`config.mk`:
```
export PLATFORM = ihp-sg13g2
export DESIGN_NAME = prio_req_arbiter_flat
export DESIGN_NICKNAME = d
export VERILOG_FILES = /design/src/rtl/prio_arb_pkg.sv /design/src/rtl/prio_req_arbiter_if.sv /design/src/rtl/prio_rot_encoder.sv /design/src/rtl/prio_req_arbiter.sv /design/src/flat_wrapper.sv
export SDC_FILE = /design/constraint.sdc
export NUM_CORES = 1
export LEC_CHECK = 0
export ABC_AREA = 1
export ABC_CLOCK_PERIOD_IN_PS = 1700
export BUFFER_PORTS_ARGS = -buffer_cell sg13g2_buf_2
export CORE_ASPECT_RATIO = 1.4
export CORE_UTILIZATION = 40
export DETAILED_ROUTE_END_ITERATION = 12
export HOLD_SLACK_MARGIN = 0.15
export PLACE_DENSITY = 0.72
export SKIP_LAST_GASP = 1
export SYNTH_ARGS = -nofsm -noshare
export SYNTH_HDL_FRONTEND = slang
export SYNTH_SLANG_ARGS = --single-unit
```
`constraint.sdc`:
```
create_clock -name clk -period 1.7 [get_ports clk]
set_input_delay 0.17 -clock clk [delete_from_list [all_inputs] [get_ports clk]]
set_output_delay 0.17 -clock clk [all_outputs]
set_load 0.02 [all_outputs]
```
`src/rtl/prio_arb_pkg.sv`:
```
`default_nettype none
// ============================================================================
// Module : prio_arb_pkg
// Brief  : Shared types and helpers for the registered priority arbiter.
// Rev    : 1.0
// ============================================================================
package prio_arb_pkg;

    typedef enum logic [0:0] {
        IDLE  = 1'b0,
        GRANT = 1'b1
    } state_e;

    typedef enum logic [0:0] {
        MODE_FIXED = 1'b0,
        MODE_RR    = 1'b1
    } mode_e;

    function automatic int clog2(input int n);
        int r;
        r = 0;
        for (int i = 0; i < 31; i++) begin
            if ((1 << i) < n) r = i + 1;
        end
        return r;
    endfunction

endpackage
`default_nettype wire

```
`src/rtl/prio_req_arbiter_if.sv`:
```
`default_nettype none
// ============================================================================
// Module : prio_req_arbiter_if
// Brief  : Grant valid/ready channel between the arbiter and its consumer.
// Rev    : 1.0
// ============================================================================
interface prio_req_arbiter_if #(
    parameter int N = 8
);
    localparam int W = prio_arb_pkg::clog2(N);

    logic         grant_valid_o;
    logic         grant_ready_i;
    logic [W-1:0] grant_idx_o;
    logic [N-1:0] grant_onehot_o;

    modport master (
        output grant_valid_o,
        output grant_idx_o,
        output grant_onehot_o,
        input  grant_ready_i
    );

    modport slave (
        input  grant_valid_o,
        input  grant_idx_o,
        input  grant_onehot_o,
        output grant_ready_i
    );

endinterface
`default_nettype wire

```
`src/rtl/prio_rot_encoder.sv`:
```
`default_nettype none
// ============================================================================
// Module : prio_rot_encoder
// Brief  : Finds the first set bit scanning downward from start, wrapping.
// Rev    : 1.0
// ============================================================================
module prio_rot_encoder
    import prio_arb_pkg::*;
#(
    parameter  int N = 8,
    localparam int W = clog2(N)
) (
    input  logic [N-1:0] vec,
    input  logic [W-1:0] start,
    output logic [W-1:0] idx,
    output logic         found
);

    always_comb begin : comb_scan
        int           p;
        logic [W-1:0] p_w;
        p     = 0;
        p_w   = '0;
        idx   = '0;
        found = |vec;
        // Walk from the farthest position back to start so the nearest hit wins.
        for (int i = N - 1; i >= 0; i--) begin
            p = int'(start) - i;
            if (p < 0) p = p + N;
            p_w = W'(p);
            if (vec[p_w]) idx = p_w;
        end
    end

endmodule
`default_nettype wire

```
`src/rtl/prio_req_arbiter.sv`:
```
`default_nettype none
// ============================================================================
// Module : prio_req_arbiter
// Brief  : Sticky request capture with masked fixed/round-robin grant issue.
// Rev    : 1.0
// ============================================================================
module prio_req_arbiter
    import prio_arb_pkg::*;
#(
    parameter int N = 8
) (
    input  logic                      clk,
    input  logic                      rst_n,
    input  logic [N-1:0]              req_i,
    input  logic [N-1:0]              mask_i,
    input  logic                      mode_i,
    prio_req_arbiter_if.master        arb_if,
    output logic                      none_o,
    output logic [N-1:0]              pending_o
);

    localparam int           W    = clog2(N);
    localparam logic [W-1:0] LAST = W'(N - 1);

    state_e       state_q,   state_d;
    logic [N-1:0] pending_q, pending_d;
    logic [W-1:0] rr_ptr_q,  rr_ptr_d;
    logic         valid_q,   valid_d;
    logic [W-1:0] idx_q,     idx_d;
    logic [N-1:0] onehot_q,  onehot_d;

    logic [N-1:0] eligible, clr, sel_vec, sel_oh;
    logic [W-1:0] sel_start, sel_idx, ptr_dec;
    logic         handshake, sel_found;

    prio_rot_encoder #(.N(N)) u_enc (
        .vec   (sel_vec),
        .start (sel_start),
        .idx   (sel_idx),
        .found (sel_found)
    );

    always_comb begin
        eligible  = pending_q & ~mask_i;
        handshake = (state_q == GRANT) && valid_q && arb_if.grant_ready_i;
        clr       = '0;
        if (handshake) clr[idx_q] = 1'b1;
        pending_d = (pending_q & ~clr) | req_i;
        ptr_dec   = (idx_q == '0) ? LAST : idx_q - 1'b1;
        rr_ptr_d  = handshake ? ptr_dec : rr_ptr_q;
        // Back-to-back grants select from the post-handshake pending view.
        sel_vec   = handshake ? (pending_d & ~mask_i) : eligible;
        sel_start = (mode_e'(mode_i) == MODE_RR) ? rr_ptr_d : LAST;
        sel_oh    = '0;
        sel_oh[sel_idx] = 1'b1;

        state_d  = state_q;
        valid_d  = valid_q;
        idx_d    = idx_q;
        onehot_d = onehot_q;
        case (state_q)
            IDLE: begin
                if (sel_found) begin
                    state_d  = GRANT;
                    valid_d  = 1'b1;
                    idx_d    = sel_idx;
                    onehot_d = sel_oh;
                end
            end
            GRANT: begin
                if (handshake) begin
                    if (sel_found) begin
                        idx_d    = sel_idx;
                        onehot_d = sel_oh;
                    end else begin
                        state_d  = IDLE;
                        valid_d  = 1'b0;
                        onehot_d = '0;
                    end
                end
            end
            default: begin
                state_d  = IDLE;
                valid_d  = 1'b0;
                onehot_d = '0;
            end
        endcase
    end

    always_ff @(posedge clk or negedge rst_n) begin
        if (!rst_n) begin
            state_q   <= IDLE;
            pending_q <= '0;
            rr_ptr_q  <= LAST;
            valid_q   <= 1'b0;
            idx_q     <= '0;
            onehot_q  <= '0;
        end else begin
            state_q   <= state_d;
            pending_q <= pending_d;
            rr_ptr_q  <= rr_ptr_d;
            valid_q   <= valid_d;
            idx_q     <= idx_d;
            onehot_q  <= onehot_d;
        end
    end

    assign arb_if.grant_valid_o  = valid_q;
    assign arb_if.grant_idx_o    = idx_q;
    assign arb_if.grant_onehot_o = onehot_q;
    assign none_o                = ~|eligible;
    assign pending_o             = pending_q;

endmodule
`default_nettype wire

```
`src/flat_wrapper.sv`:
```
// flat-port wrapper written by rule: the top's interface ports become plain ports
module prio_req_arbiter_flat import prio_arb_pkg::*;
#(
    parameter int N = 8
)
  (clk, rst_n, req_i, mask_i, mode_i, none_o, pending_o, arb_if_grant_valid_o, arb_if_grant_idx_o, arb_if_grant_onehot_o, arb_if_grant_ready_i);
  prio_req_arbiter_if #(.N(N)) arb_if_i ();
  input  logic clk;
  input  logic rst_n;
  input  logic [N-1:0] req_i;
  input  logic [N-1:0] mask_i;
  input  logic mode_i;
  output logic none_o;
  output logic [N-1:0] pending_o;
  output wire logic [$bits(arb_if_i.grant_valid_o)-1:0] arb_if_grant_valid_o;
  output wire logic [$bits(arb_if_i.grant_idx_o)-1:0] arb_if_grant_idx_o;
  output wire logic [$bits(arb_if_i.grant_onehot_o)-1:0] arb_if_grant_onehot_o;
  input wire logic [$bits(arb_if_i.grant_ready_i)-1:0] arb_if_grant_ready_i;
  assign arb_if_grant_valid_o = arb_if_i.grant_valid_o;
  assign arb_if_grant_idx_o = arb_if_i.grant_idx_o;
  assign arb_if_grant_onehot_o = arb_if_i.grant_onehot_o;
  assign arb_if_i.grant_ready_i = arb_if_grant_ready_i;
  prio_req_arbiter #(.N(N)) u_core (.clk(clk), .rst_n(rst_n), .req_i(req_i), .mask_i(mask_i), .mode_i(mode_i), .arb_if(arb_if_i), .none_o(none_o), .pending_o(pending_o));
endmodule
```
# Word-level counts from Yosys, hierarchy flattened

Index checks and enable logic that the tools add are counted.

Register bits: 24
Word-level logic and storage cells: 117
Bits in writable memories: 0
Bits in latches: 0
Memory bits (read-only): 0
Input bits: 20
Memories: 0

Add/subtract/negate cells: 16
Equal/unequal tests: 3
Multiplexer cells: 55
Shifts and indexed selects: 0
Reduce and logical (&&, ||, !) cells: 10
Bitwise operators: 7
Multiply operators: 0
Div/mod/pow operators: 0
Order comparisons: 20

Operator list:

| kind                                                               | count |
|---|---|
| 2-to-1 mux 3 bit                                                   | 21 |
| < comparator 3 x 4 -> 1 bit (second input constant)                | 10 |
| 2-to-1 mux 8 bit                                                   | 5 |
| < comparator 4 x 1 -> 1 bit (second input constant)                | 7 |
| adder 3 x 1 -> 3 bit (second input constant)                       | 8 |
| bitwise AND 8 bit                                                  | 3 |
| binary-select mux 1 bit (select 3 bit)                             | 8 |
| inverter 8 bit                                                     | 2 |
| one-hot mux 8 bit (2 select lines)                                 | 1 |
| OR reduction 8 bit                                                 | 2 |
| subtractor 3 x 3 -> 4 bit (second input constant)                  | 4 |
| 2-to-1 mux 1 bit                                                   | 15 |
| OR 8 bit                                                           | 1 |
| subtractor 3 x 2 -> 4 bit (second input constant)                  | 2 |
| demux 1 bit (select 3 bit)                                         | 2 |
| greater-or-equal comparator 3 x 1 -> 1 bit (second input constant) | 2 |
| one-hot mux 3 bit (2 select lines)                                 | 1 |
| logical AND 1 bit                                                  | 4 |
| != test 2 bit (second input constant)                              | 2 |
| one-hot mux 1 bit (2 select lines)                                 | 2 |
| subtractor 3 x 1 -> 4 bit (second input constant)                  | 1 |
| zero test 3 bit                                                    | 1 |
| < comparator 3 x 1 -> 1 bit (second input constant)                | 1 |
| AND reduction 3 bit                                                | 1 |
| other kinds (5)                                                    | 5 |

# Longest topological paths before layout

Gate-level depths: netlist (run 1).

Depth after elaboration: 27
Gate-level depth with buffers: 24
Mapped depth without buffers: 23

# By module

A second synthesis (run 1) with hierarchy kept.

Cell total of the unflattened synthesis: 308
Area total of the unflattened synthesis: 3612.4 um^2

Modules (own cells, without submodules):

| module           | times used | cells an instance | area each (um^2) |
|---|---|---|---|
| prio_req_arbiter | 1          | 168               | 2365.9 |
| prio_rot_encoder | 1          | 140               | 1246.5 |

# Worst setup path after synthesis (run 1)

No wires, ideal clock.

Path kind: register to register
Start point: register u_core.valid_q, in the netlist u_core.arb_if.grant_valid_o
End point: register u_core.onehot_q[2], in the netlist u_core.arb_if.grant_onehot_o[2]
Setup time: 0.118 ns
Data required time: 1.582 ns
Arrival time: 1.658 ns
Stages on the path, launching flop included: 24
Slack: -0.075 ns
Buffers on the path: 1
Cells stage by stage: dfrbpq_1 nand2_1 nor2b_2 buf_8 nand2_1 a21oi_2 inv_1 nor2_1 nor2_2 inv_2 nand3_1 nand2_2 nor2_2 nor2_2 inv_2 a21oi_2 nand2_1 nand2_1 nand2_1 nand2_2 nand2_2 nor2_2 nand3_1 nand2_1

Longest elaborated chain between the ends: 25
Elaborated cells between the ends (all ways): 78
Classes of those cells: add/sub (15); order compare (10); eq/ne (2); mux (42); bitwise (4); reduce/logical (5)

RTL lines:

| element                                                            | RTL line                | text |
|---|---|---|
| start, declared                                                    | prio_req_arbiter.sv:28  | `logic valid_q, valid_d;` |
| start signal, assigned                                             | prio_req_arbiter.sv:102 | `valid_q <= valid_d;` |
| logical AND 1 bit * (2 in a row)                                   | prio_req_arbiter.sv:45  | `handshake = (state_q == GRANT) && valid_q && arb_if.grant_ready_i;` |
| branches (longest 23 deep; another with subtractor 3 x 3 -> 4 bit) | --                      |  |
| end signal, assigned                                               | prio_req_arbiter.sv:104 | `onehot_q <= onehot_d;` |
| end, declared                                                      | prio_req_arbiter.sv:30  | `logic [N-1:0] onehot_q, onehot_d;` |

Mark *: on every way between the ends. The select of a mux whose other input is x is not followed.
A chain may end at the register's enable or synchronous reset.

# Final worst setup path (run 1)

Start point: register u_core.valid_q, in the netlist u_core.arb_if.grant_valid_o
End point: register u_core.onehot_q[3], in the netlist u_core.arb_if.grant_onehot_o[3]

The elaborated chain is that of the path after synthesis.

==> impl_results.rst, run 1 <==
.. list-table::
   :header-rows: 1

   * - Metric
     - Value
   * - Iteration-0 DRC Markers
     - 199
   * - Global route total overflow
     - 0
   * - Pin count of the biggest net entering global routing
     - 9
   * - Launching element of the worst setup path
     - u_core.arb_if.grant_valid_o$_DFFE_PN0P_
   * - Required time of the critical path
     - 1.78 ns
   * - FF+latch count, synth
     - 24
   * - Placeable core region
     - 8790 µm²
   * - Startpoint type of the worst setup path
     - register
   * - Number of antenna diodes
     - 0
   * - Source-to-sink clock delay at the later pin of the worst-skew pair
     - 0.20 ns
   * - Routing usage on Metal2
     - 21.4%
   * - Category of the critical setup timing path
     - reg -> reg
   * - Crit path max-delay family
     - simple AND/OR/NAND/NOR gates
   * - Fraction of final layout cells with drive strength greater than 1
     - 29.5%
   * - Global routing usage summed across all routing layers
     - 7.36%
   * - Yosys warnings
     - 1
   * - Effective utilization at floorplan
     - 41.3%
   * - Worst slew margin relative to its limit
     - 90.5%
   * - Power per standard cell area
     - 655 nW/µm²
   * - Routed via count
     - 2,567
   * - Most used cell, CP
     - nand3_1
   * - Total count of max-transition violations in the final report
     - 0
   * - Detailed-placement wirelength estimate
     - 6.97 mm
   * - Number of vias per cell
     - 5.49
   * - Top-level I/O count
     - 41
   * - Total of buffers placed on input and output ports
     - 40
   * - Post-route fraction of the period consumed by the critical path
     - 117%
   * - CP max FO
     - 8
   * - Netlist cell types
     - 29
   * - Maximum cell stage delay along the critical path
     - 0.20 ns
   * - Worst-path clk slew
     - 0.05 ns
   * - Chip Width
     - 115 µm
   * - Synth top area share
     - 32.4%
   * - Core Rows
     - 29
   * - Number of fillers in the final layout
     - 533
   * - DRC viols
     - 0
   * - Min Tclk post-route
     - 1.99 ns
   * - Actual slew at the worst max-slew pin
     - 0.237 ns
   * - Register-to-register setup slack
     - -0.29 ns
   * - Capturing element of the worst setup path
     - u_core.arb_if.grant_onehot_o[3]$_DFFE_PN0P_
   * - Combined buffer and inverter count along the critical path
     - 4
   * - Number of nets in the synthesized netlist
     - 328
   * - Cell count of the worst reg-to-reg path
     - 18
   * - Final number of hold-violating endpoints
     - 0
   * - Commonest non-fill, non-tap cells in the layout
     - 102 x buf_1, 66 x nand3_1, 52 x buf_2
   * - Wire length of the first global-routing pass
     - 14.6 mm
   * - Maximum resistive drop on vdd
     - 8.89 mV
   * - Post-layout instance count excluding filler cells
     - 468
   * - Final antenna-violating net count
     - 0
   * - Arr. time, crit path
     - 2.06 ns
   * - Total standard cell area after synthesis
     - 3630 µm²
   * - Final Wtd Congestion
     - 0.469
   * - Setup repair after global routing missed its margin
     - yes
   * - Via count of the first global-routing pass
     - 2,520
   * - Outcome
     - finished, violations left
   * - Number of violations of the max-capacitance limit
     - 0
   * - Placed instance count
     - 425
   * - DIE AREA
     - 17,000 µm²
   * - Layout overhead on the synthesized area
     - 41.3%
   * - Number of well-tap cells placed
     - 0
   * - Utilization after layout
     - 58.3%
   * - Post-synthesis cell count
     - 308
   * - Metal3 Track Usage GR
     - 9.15%
   * - Most used routing layer
     - Metal2
   * - Commonest non-fill, non-tap cell in the layout
     - buf_1
   * - CP Cell Sequence
     - nand3_1 > buf_4 > buf_2 > buf_1 > a21oi_1 > nand3_1 > nand3_1 > nand3_1 > nand2_2 > buf_2 > a21oi_2 > nand2_1 > nand2_1 > nand2_2 > nand2_2 > a21oi_2 > nand3_1 > nand2_1
   * - Sequential share of the synthesized area
     - 32.4%
   * - Final WL
     - 9.12 mm
   * - Reg-to-reg critical path startpoint
     - u_core.arb_if.grant_valid_o$_DFFE_PN0P_
   * - Post-layout worst setup margin
     - -0.286 ns
   * - Average cell area after synthesis
     - 11.8 µm²
   * - Capturing point of the worst reg2reg path
     - u_core.arb_if.grant_onehot_o[3]$_DFFE_PN0P_
   * - Worst hold margin
     - 0.155 ns
   * - Initial antenna violation count
     - 0
   * - Violations in the final reports
     - negative setup slack
   * - Library cell contributing the largest single delay on the critical path
     - dfrbpq_2
   * - Number of max-fanout violations in the final report
     - 0
   * - Clock Skews
     - 0.00697 ns
   * - Detail-routed net length per standard cell
     - 19.5 µm
   * - CP Depth
     - 18
   * - Metal4 Use GR
     - 0.848%
   * - Finish-stage setup viols
     - 11
   * - CTS tree
     - done
   * - Most area-consuming cells after synthesis
     - dfrbpq_1 32%, nand3_1 17%, nand2_1 13%, nor2_1 6.2%, inv_1 5.1%
   * - Number of nets in the layout
     - 487
   * - Number of buffers created by CTS
     - 5
   * - Max Clk Rate
     - 503 MHz
   * - Hold Crit Class
     - in -> reg
   * - Leak pwr
     - 253 nW
   * - DIE HEIGHT
     - 148 µm
   * - Depth of the CTS H-tree
     - 2
   * - CTS sink count
     - 24
   * - Post-placement setup slack
     - -0.342 ns
   * - DRT Pass-1 Iters
     - 4
   * - Type of destination of the critical path
     - register
   * - Most area-hungry cell type in the Yosys netlist
     - dfrbpq_1
   * - CTS Buffer Depth
     - 2
   * - Clock root cell
     - buf_4
-- cell usage after synthesis --
master,number
nand3_1,66
a21oi_1,19
buf_8,2
inv_2,3
dfrbpq_1,24
buf_4,3
o21ai_1,4
buf_2,1
nand2_1,63
and2_1,5
nor2_1,31
inv_1,34
nor4_1,1
nand2_2,14
buf_1,1
nor2b_1,2
nand2b_1,4
nand4_1,1
a221oi_1,2
nor2b_2,1
a21oi_2,5
nand2b_2,2
xnor2_1,1
or2_1,2
nor2_2,10
and3_1,4
a21o_1,1
nor3_1,1
or4_1,1
-- area by class of cell --
| cell class | instances | area (µm²) | area share, % |
|---|---|---|---|
| multi-input cells | 240 | 2260 | 44.1 |
| flip-flops and latches | 24 | 1180 | 23.1 |
| inverters | 37 | 212 | 4.14 |
| clock buffers | 8 | 94.3 | 1.84 |
| repair buffers | 159 | 1380 | 26.8 |
-- registers in the layout, indices dropped and copies added (netlist names) --
signal                        cells
u_core.rr_ptr_q                   3
u_core.pending_o                  8
u_core.arb_if.grant_onehot_o      8
u_core.arb_if.grant_idx_o         3
u_core.arb_if.grant_valid_o       1
u_core.state_q                    1
-- repair_timing --
item,4_1_cts,5_1_grt
setup buffers,29,13
pin swaps,16,35
endpoints found under the setup margin,11,14
gates resized for setup,18,28
hold buffers,1,0
hold endpoints to repair,1,0
-- metal layers --
metal | part of all wire (%) | wire length, µm
Metal4 | 7.2 | 658
Metal2 | 58 | 5260
Metal3 | 35 | 3170
Metal5 | 0.31 | 28
-- worst register-to-register path: cells and delay by family, from the launching register on --
kind                   cells  stage delay, ns
AOI/OAI and AO/OA          3            0.28
buffers and inverters      4            0.40
DFF                        1            0.20
and+or+nand+nor           11            0.98
-- stage by stage --
stage	cell area [µm²]	power [W]	setup TNS (ns)
2_1_floorplan	3650	0.00216	-0.0871
3_3_place_gp	4540	0.00269	-2.93
3_5_place_dp	4540	0.00272	-3.49
4_1_cts	4970	0.00316	-2.24
5_1_grt	5120	0.00360	-4.76
6_report	5120	0.00335	-2.85
-- cells by family after synthesis --
kind of cell / count (synthesis) / share of synthesized area, %
compound gates: 31 / 8.91
xor+xnor: 1 / 0.400
buf+inv: 44 / 8.66
flops: 24 / 32.4
simple gates: 208 / 49.6
-- power by group --
group	total (W)	switching, W	internal, W
registers	0.00102	0.0000690	0.000952
logic	0.00207	0.00119	0.000875
clock network	0.000266	0.000137	0.000129
-- how the worst min path moves through the flow --
stage / startpoint / end / slack (ns) / depth (start not counted)
after floorplan: rst_n / u_core.arb_if.grant_idx_o[1]$_DFFE_PN0P_ / 0.27 / 0
after global placement: u_core.arb_if.grant_onehot_o[4]$_DFFE_PN0P_ / u_core.arb_if.grant_onehot_o[4]$_DFFE_PN0P_ / 0.28 / 2
after detailed placement: u_core.arb_if.grant_onehot_o[4]$_DFFE_PN0P_ / u_core.arb_if.grant_onehot_o[4]$_DFFE_PN0P_ / 0.29 / 2
final: req_i[7] / u_core.pending_o[7]$_DFF_PN0_ / 0.15 / 3
after global routing: req_i[7] / u_core.pending_o[7]$_DFF_PN0_ / 0.16 / 3
after CTS: req_i[2] / u_core.pending_o[2]$_DFF_PN0_ / 0.15 / 3
(Power assumes the default switching activity.)
==> inputs of run 2 (changes only) <==
Settings changed: CORE_UTILIZATION 40 to 45, PLACE_DENSITY 0.72 to 0.78.
==> impl_results.rst, run 2 (same netlist as run 1, synthesis figures left out) <==
.. list-table::
   :header-rows: 1

   * - Metric
     - Value
   * - Category of the critical setup timing path
     - reg -> reg
   * - Post-layout worst setup margin
     - -0.314 ns
   * - Number of antenna diodes
     - 0
   * - Power share of the combinational group
     - 61.5%
   * - Initial antenna violation count
     - 0
   * - Via count of the first global-routing pass
     - 2,554
   * - CTS sink count
     - 24
   * - DRC viols
     - 0
   * - CTS tree
     - done
   * - Chip Width
     - 111 µm
   * - Worst-path clk slew
     - 0.05 ns
   * - Fraction of power consumed by sequential logic
     - 30.9%
   * - Final Wtd Congestion
     - 0.460
   * - Source-to-sink clock delay at the later pin of the worst-skew pair
     - 0.20 ns
   * - Total of buffers placed on input and output ports
     - 40
   * - Iteration-0 DRC Markers
     - 253
   * - Pin count of the biggest net entering global routing
     - 9
   * - Violations in the final reports
     - negative setup slack
   * - Actual slew at the worst max-slew pin
     - 0.239 ns
   * - Clock power share
     - 7.7%
   * - Finish-stage setup viols
     - 11
   * - Depth of the CTS H-tree
     - 2
   * - Number of buffers created by CTS
     - 5
   * - Commonest non-fill, non-tap cell in the layout
     - buf_1
   * - Setup repair after global routing missed its margin
     - yes
   * - Final antenna-violating net count
     - 0
   * - Clock Skews
     - 0.00608 ns
   * - Internal power contribution
     - 0.00194 W
   * - Number of violations of the max-capacitance limit
     - 0
   * - Worst hold margin
     - 0.156 ns
   * - Final number of hold-violating endpoints
     - 0
   * - Power dissipated by switching net loads
     - 0.00139 W
   * - Clock root cell
     - buf_4
   * - Max Clk Rate
     - 497 MHz
   * - Power per standard cell area
     - 643 nW/µm²
   * - Design Power
     - 0.00333 W
   * - Sw frac
     - 41.7%
   * - Commonest non-fill, non-tap cells in the layout
     - 103 x buf_1, 66 x nand3_1, 48 x buf_2
   * - Effective utilization at floorplan
     - 47.1%
   * - Number of max-fanout violations in the final report
     - 0
   * - Detail-routed net length per standard cell
     - 19.7 µm
   * - Global routing usage summed across all routing layers
     - 8.64%
   * - Wire length of the first global-routing pass
     - 15.5 mm
   * - Detailed-placement wirelength estimate
     - 7.05 mm
   * - DIE AREA
     - 15,700 µm²
   * - Post-route fraction of the period consumed by the critical path
     - 118%
   * - Worst slew margin relative to its limit
     - 90.5%
   * - Final WL
     - 9.23 mm
   * - Arr. time, crit path
     - 2.09 ns
   * - Fraction of final layout cells with drive strength greater than 1
     - 28.8%
   * - Min Tclk post-route
     - 2.01 ns
   * - Global route total overflow
     - 0
   * - Total count of max-transition violations in the final report
     - 0
   * - Maximum resistive drop on vdd
     - 5.73 mV
   * - DRT Pass-1 Iters
     - 4
   * - Core Rows
     - 27
   * - Layout overhead on the synthesized area
     - 42.6%
   * - Hold Crit Class
     - in -> reg
   * - Outcome
     - finished, violations left
   * - Number of vias per cell
     - 5.56
   * - Number of well-tap cells placed
     - 0
   * - Total negative slack for setup checks
     - -3.02 ns
   * - DIE HEIGHT
     - 141 µm
   * - Top-level I/O count
     - 41
   * - Required time of the critical path
     - 1.78 ns
   * - Placeable core region
     - 7690 µm²
   * - Number of nets in the layout
     - 489
   * - Leak pwr
     - 187 nW
   * - Type of destination of the critical path
     - register
   * - Routed via count
     - 2,606
   * - CP max FO
     - 8
   * - Startpoint type of the worst setup path
     - register
   * - CTS Buffer Depth
     - 2
[run 2: per-stage QoR]
| stage | util [%] | std cells | area (µm²) | setup slack [ns] |
|---|---|---|---|---|
| after global routing | 67.2 | 469 | 5170 | -0.500 |
| after detailed placement | 59.3 | 424 | 4560 | -0.321 |
| after global placement | 59.3 | 424 | 4560 | -0.254 |
| final | 67.2 | 469 | 5170 | -0.314 |
| after CTS | 66.4 | 472 | 5110 | -0.222 |
| after floorplan | - | 308 | 3650 | -0.0128 |
[run 2: layout make-up]
cell class | instances | area, µm²
multi-input cells | 240 | 2270
flip-flops and latches | 24 | 1180
fillers | 420 | 2520
inverters | 37 | 212
repair buffers | 161 | 1420
clock buffers | 7 | 87.1
[run 2: routing by layer]
layer   track usage, %  vias up  wire length (µm)
Metal3            10.7      115              3130
Metal4           0.310        0               630
Metal1               -     1347                 -
Metal5               0        -                 0
Metal2            25.6     1144              5460
[run 2: path summary, 6_finish.rpt]
check | start | to | slack, ns | depth (start not counted)
min in group asynchronous | rst_n | u_core.pending_o[1]$_DFF_PN0_ | 0.23 | 1
min reg2reg | u_core.arb_if.grant_onehot_o[3]$_DFFE_PN0P_ | u_core.arb_if.grant_onehot_o[3]$_DFFE_PN0P_ | 0.29 | 2
min | req_i[2] | u_core.pending_o[2]$_DFF_PN0_ | 0.16 | 3
max in group asynchronous | rst_n | u_core.rr_ptr_q[2]$_DFF_PN1_ | 1.16 | 2
max | u_core.arb_if.grant_valid_o$_DFFE_PN0P_ | u_core.arb_if.grant_onehot_o[3]$_DFFE_PN0P_ | -0.31 | 21
max reg2reg | u_core.arb_if.grant_valid_o$_DFFE_PN0P_ | u_core.arb_if.grant_onehot_o[3]$_DFFE_PN0P_ | -0.31 | 21
[run 2: timing repair]
item,in CTS,in global routing
hold buffers,5,0
setup endpoints to repair,11,14
setup buffers,36,6
gates resized for setup,20,21
pin swaps,26,24
hold endpoints to repair,5,0
[run 2: power groups by stage]
stage | sequential, W | combinational [W] | clock, W
floorplan | 0.00108 | 0.00108 | 0
global placement | 0.00103 | 0.00166 | 0
detailed placement | 0.00103 | 0.00170 | 0
CTS | 0.00103 | 0.00193 | 0.000257
global route | 0.00104 | 0.00228 | 0.000279
finish | 0.00103 | 0.00205 | 0.000255
[run 2: worst max-delay path, cell delays in order (launching register included)]
cell and delay [ns]:
dfrbpq_2 0.21, nand2_2 0.05, nor2b_2 0.08, buf_8 0.10
nand2_2 0.05, a21oi_2 0.12, buf_1 0.11, inv_2 0.05
buf_8 0.08, nand3_1 0.06, nand3_1 0.14, nand3_1 0.12
nand2_2 0.13, nor2_2 0.08, nand2b_1 0.08, nand2_2 0.05
nand2_2 0.04, nand2_2 0.04, nand2_2 0.06, a21oi_2 0.11
nand3_1 0.11, nand2_1 0.05
==> inputs of run 3 (changes only) <==
Settings changed: CTS_BUF_LIST set to sg13g2_buf_8.
==> impl_results.rst, run 3 (same netlist as run 1, synthesis figures left out) <==
.. list-table::
   :header-rows: 1

   * - Metric
     - Value
   * - Total of buffers placed on input and output ports
     - 40
   * - Maximum resistive drop on vdd
     - 5.77 mV
   * - CTS sink count
     - 24
   * - Source-to-sink clock delay at the later pin of the worst-skew pair
     - 0.14 ns
   * - Reg-to-reg critical path startpoint
     - u_core.arb_if.grant_valid_o$_DFFE_PN0P_
   * - Layout overhead on the synthesized area
     - 37.8%
   * - Clock root cell
     - buf_8
   * - Post-layout worst setup margin
     - -0.289 ns
   * - Type of destination of the critical path
     - register
   * - Outcome
     - finished, violations left
   * - Max Clk Rate
     - 503 MHz
   * - Placed instance count
     - 424
   * - Number of max-fanout violations in the final report
     - 0
   * - Final Wtd Congestion
     - 0.460
   * - Top-level I/O count
     - 41
   * - Required time of the critical path
     - 1.73 ns
   * - Via count of the first global-routing pass
     - 2,454
   * - Clock Skews
     - 0.00282 ns
   * - Routing usage on Metal2
     - 24.3%
   * - Effective utilization at floorplan
     - 47.1%
   * - DIE AREA
     - 15,700 µm²
   * - Chip Width
     - 111 µm
   * - Arr. time, crit path
     - 2.02 ns
   * - Global routing usage summed across all routing layers
     - 8.21%
   * - Iteration-0 DRC Markers
     - 211
   * - Post-route fraction of the period consumed by the critical path
     - 117%
   * - Number of nets in the layout
     - 478
   * - Number of violations of the max-capacitance limit
     - 0
   * - Routed via count
     - 2,486
   * - Worst-path clk slew
     - 0.03 ns
   * - Count of hold buffers inserted by post-cts repair
     - 0
   * - Category of the critical setup timing path
     - reg -> reg
   * - Cell count of the worst reg-to-reg path
     - 19
   * - DRT Pass-1 Iters
     - 4
   * - Final WL
     - 8.77 mm
   * - Detail-routed net length per standard cell
     - 19.1 µm
   * - Actual slew at the worst max-slew pin
     - 0.242 ns
   * - Metal4 Use GR
     - 0.0621%
   * - Standard cell area after detailed placement
     - 4560 µm²
   * - CTS tree
     - done
   * - Startpoint type of the worst setup path
     - register
   * - Global route total overflow
     - 0
   * - Commonest non-fill, non-tap cell in the layout
     - buf_1
   * - Total count of max-transition violations in the final report
     - 0
   * - Hold Crit Depth
     - 3
   * - Number of antenna diodes
     - 0
   * - Initial antenna violation count
     - 0
   * - Origin of the worst min-delay path
     - req_i[3]
   * - Core Rows
     - 27
   * - Most used routing layer
     - Metal2
   * - Total negative slack for setup checks
     - -2.86 ns
   * - Pin count of the biggest net entering global routing
     - 9
   * - Power per standard cell area
     - 662 nW/µm²
   * - Number of well-tap cells placed
     - 0
   * - Number of buffers created by CTS
     - 5
   * - Hold Crit Class
     - in -> reg
   * - Finish-stage setup viols
     - 11
   * - CP max FO
     - 6
   * - Fraction of final layout cells with drive strength greater than 1
     - 26.4%
   * - Capturing point of the worst reg2reg path
     - u_core.arb_if.grant_onehot_o[7]$_DFFE_PN0P_
   * - Setup repair after global routing missed its margin
     - yes
   * - Wire length of the first global-routing pass
     - 14.7 mm
   * - Final antenna-violating net count
     - 0
   * - Worst slew margin relative to its limit
     - 90.4%
   * - Metal3 Track Usage GR
     - 10.4%
   * - Violations in the final reports
     - negative setup slack
   * - CTS Buffer Depth
     - 2
   * - Register-to-register setup slack
     - -0.29 ns
   * - Final number of hold-violating endpoints
     - 0
   * - Depth of the CTS H-tree
     - 2
   * - Commonest non-fill, non-tap cells in the layout
     - 95 x buf_1, 66 x nand3_1, 51 x nand2_1
   * - Total non-filler cell area in the finished layout
     - 5000 µm²
   * - DRC viols
     - 0
   * - Utilization after layout
     - 64.9%
   * - Detailed-placement wirelength estimate
     - 7.05 mm
   * - Number of vias per cell
     - 5.43
   * - Hold worst-path end
     - u_core.pending_o[3]$_DFF_PN0_
   * - Placeable core region
     - 7690 µm²
   * - Post-layout instance count excluding filler cells
     - 458
   * - Leak pwr
     - 195 nW
   * - DIE HEIGHT
     - 141 µm
   * - Min Tclk post-route
     - 1.99 ns
-- run 3: cell types whose count changed in the layout (fill, tap and decap cells not counted), sizes merged --
cell / delta
inv: +2
buf: -8
dlygate4sd3: -5
-- run 3: worst max path at each step --
stage | start | to | slack [ns] | depth (start not counted)
final | u_core.arb_if.grant_valid_o$_DFFE_PN0P_ | u_core.arb_if.grant_onehot_o[7]$_DFFE_PN0P_ | -0.29 | 19
after global routing | u_core.arb_if.grant_valid_o$_DFFE_PN0P_ | u_core.arb_if.grant_onehot_o[3]$_DFFE_PN0P_ | -0.48 | 19
after CTS | u_core.arb_if.grant_valid_o$_DFFE_PN0P_ | u_core.arb_if.grant_onehot_o[7]$_DFFE_PN0P_ | -0.23 | 19
after detailed placement | arb_if_grant_ready_i | u_core.arb_if.grant_onehot_o[2]$_DFFE_PN0P_ | -0.32 | 22
after global placement | arb_if_grant_ready_i | u_core.arb_if.grant_onehot_o[0]$_DFFE_PN0P_ | -0.25 | 22
after floorplan | u_core.arb_if.grant_idx_o[0]$_DFFE_PN0P_ | u_core.arb_if.grant_onehot_o[1]$_DFFE_PN0P_ | -0.01 | 21
-- run 3: per-layer routing --
layer | vias up | wire length (µm)
Metal3 | 67 | 3170
Metal2 | 1098 | 5270
Metal5 | - | 0
Metal1 | 1321 | -
Metal4 | 0 | 320
-- run 3: final cells by class --
type	instances	area, µm²
timing repair buffer	150	1250
clock inverter	2	10.9
inverter	37	209
multi-input combinational	240	2230
fill	430	2700
sequential	24	1180
clock buffer	5	118
-- run 3: where the power goes --
| part | switching, W | total [W] | internal, W |
|---|---|---|---|
| clock network | 0.000149 | 0.000370 | 0.000221 |
| logic | 0.00111 | 0.00191 | 0.000797 |
| registers | 0.0000733 | 0.00103 | 0.000954 |
-- run 3: repair_timing --
item / CTS / global route
gates resized for setup: 13 / 14
pin swaps: 19 / 15
setup buffers: 29 / 8
endpoints found under the setup margin: 11 / 14
-- run 3: metrics by stage --
step           total power [W]  worst slack [ns]  hold slack [ns]
5_1_grt                0.00358            -0.484            0.203
3_5_place_dp           0.00273            -0.321            0.283
2_1_floorplan          0.00216           -0.0128            0.267
6_report               0.00331            -0.289            0.204
3_3_place_gp           0.00269            -0.254            0.283
4_1_cts                0.00327            -0.231            0.199
-- run 3: critical path: stages, from the launching register on --
cell      delay [ns]
dfrbpq_2        0.20
nand2_2         0.05
nor2b_2         0.14
buf_2           0.12
nand3_1         0.12
buf_1           0.11
nand2_2         0.06
nand2_2         0.05
nand2_2         0.05
buf_2           0.10
nand3_1         0.13
buf_1           0.10
nor2b_1         0.07
o21ai_1         0.10
nand3_1         0.09
nand2_1         0.06
nand2_2         0.07
a21oi_2         0.11
nand3_1         0.11
nand2_1         0.05
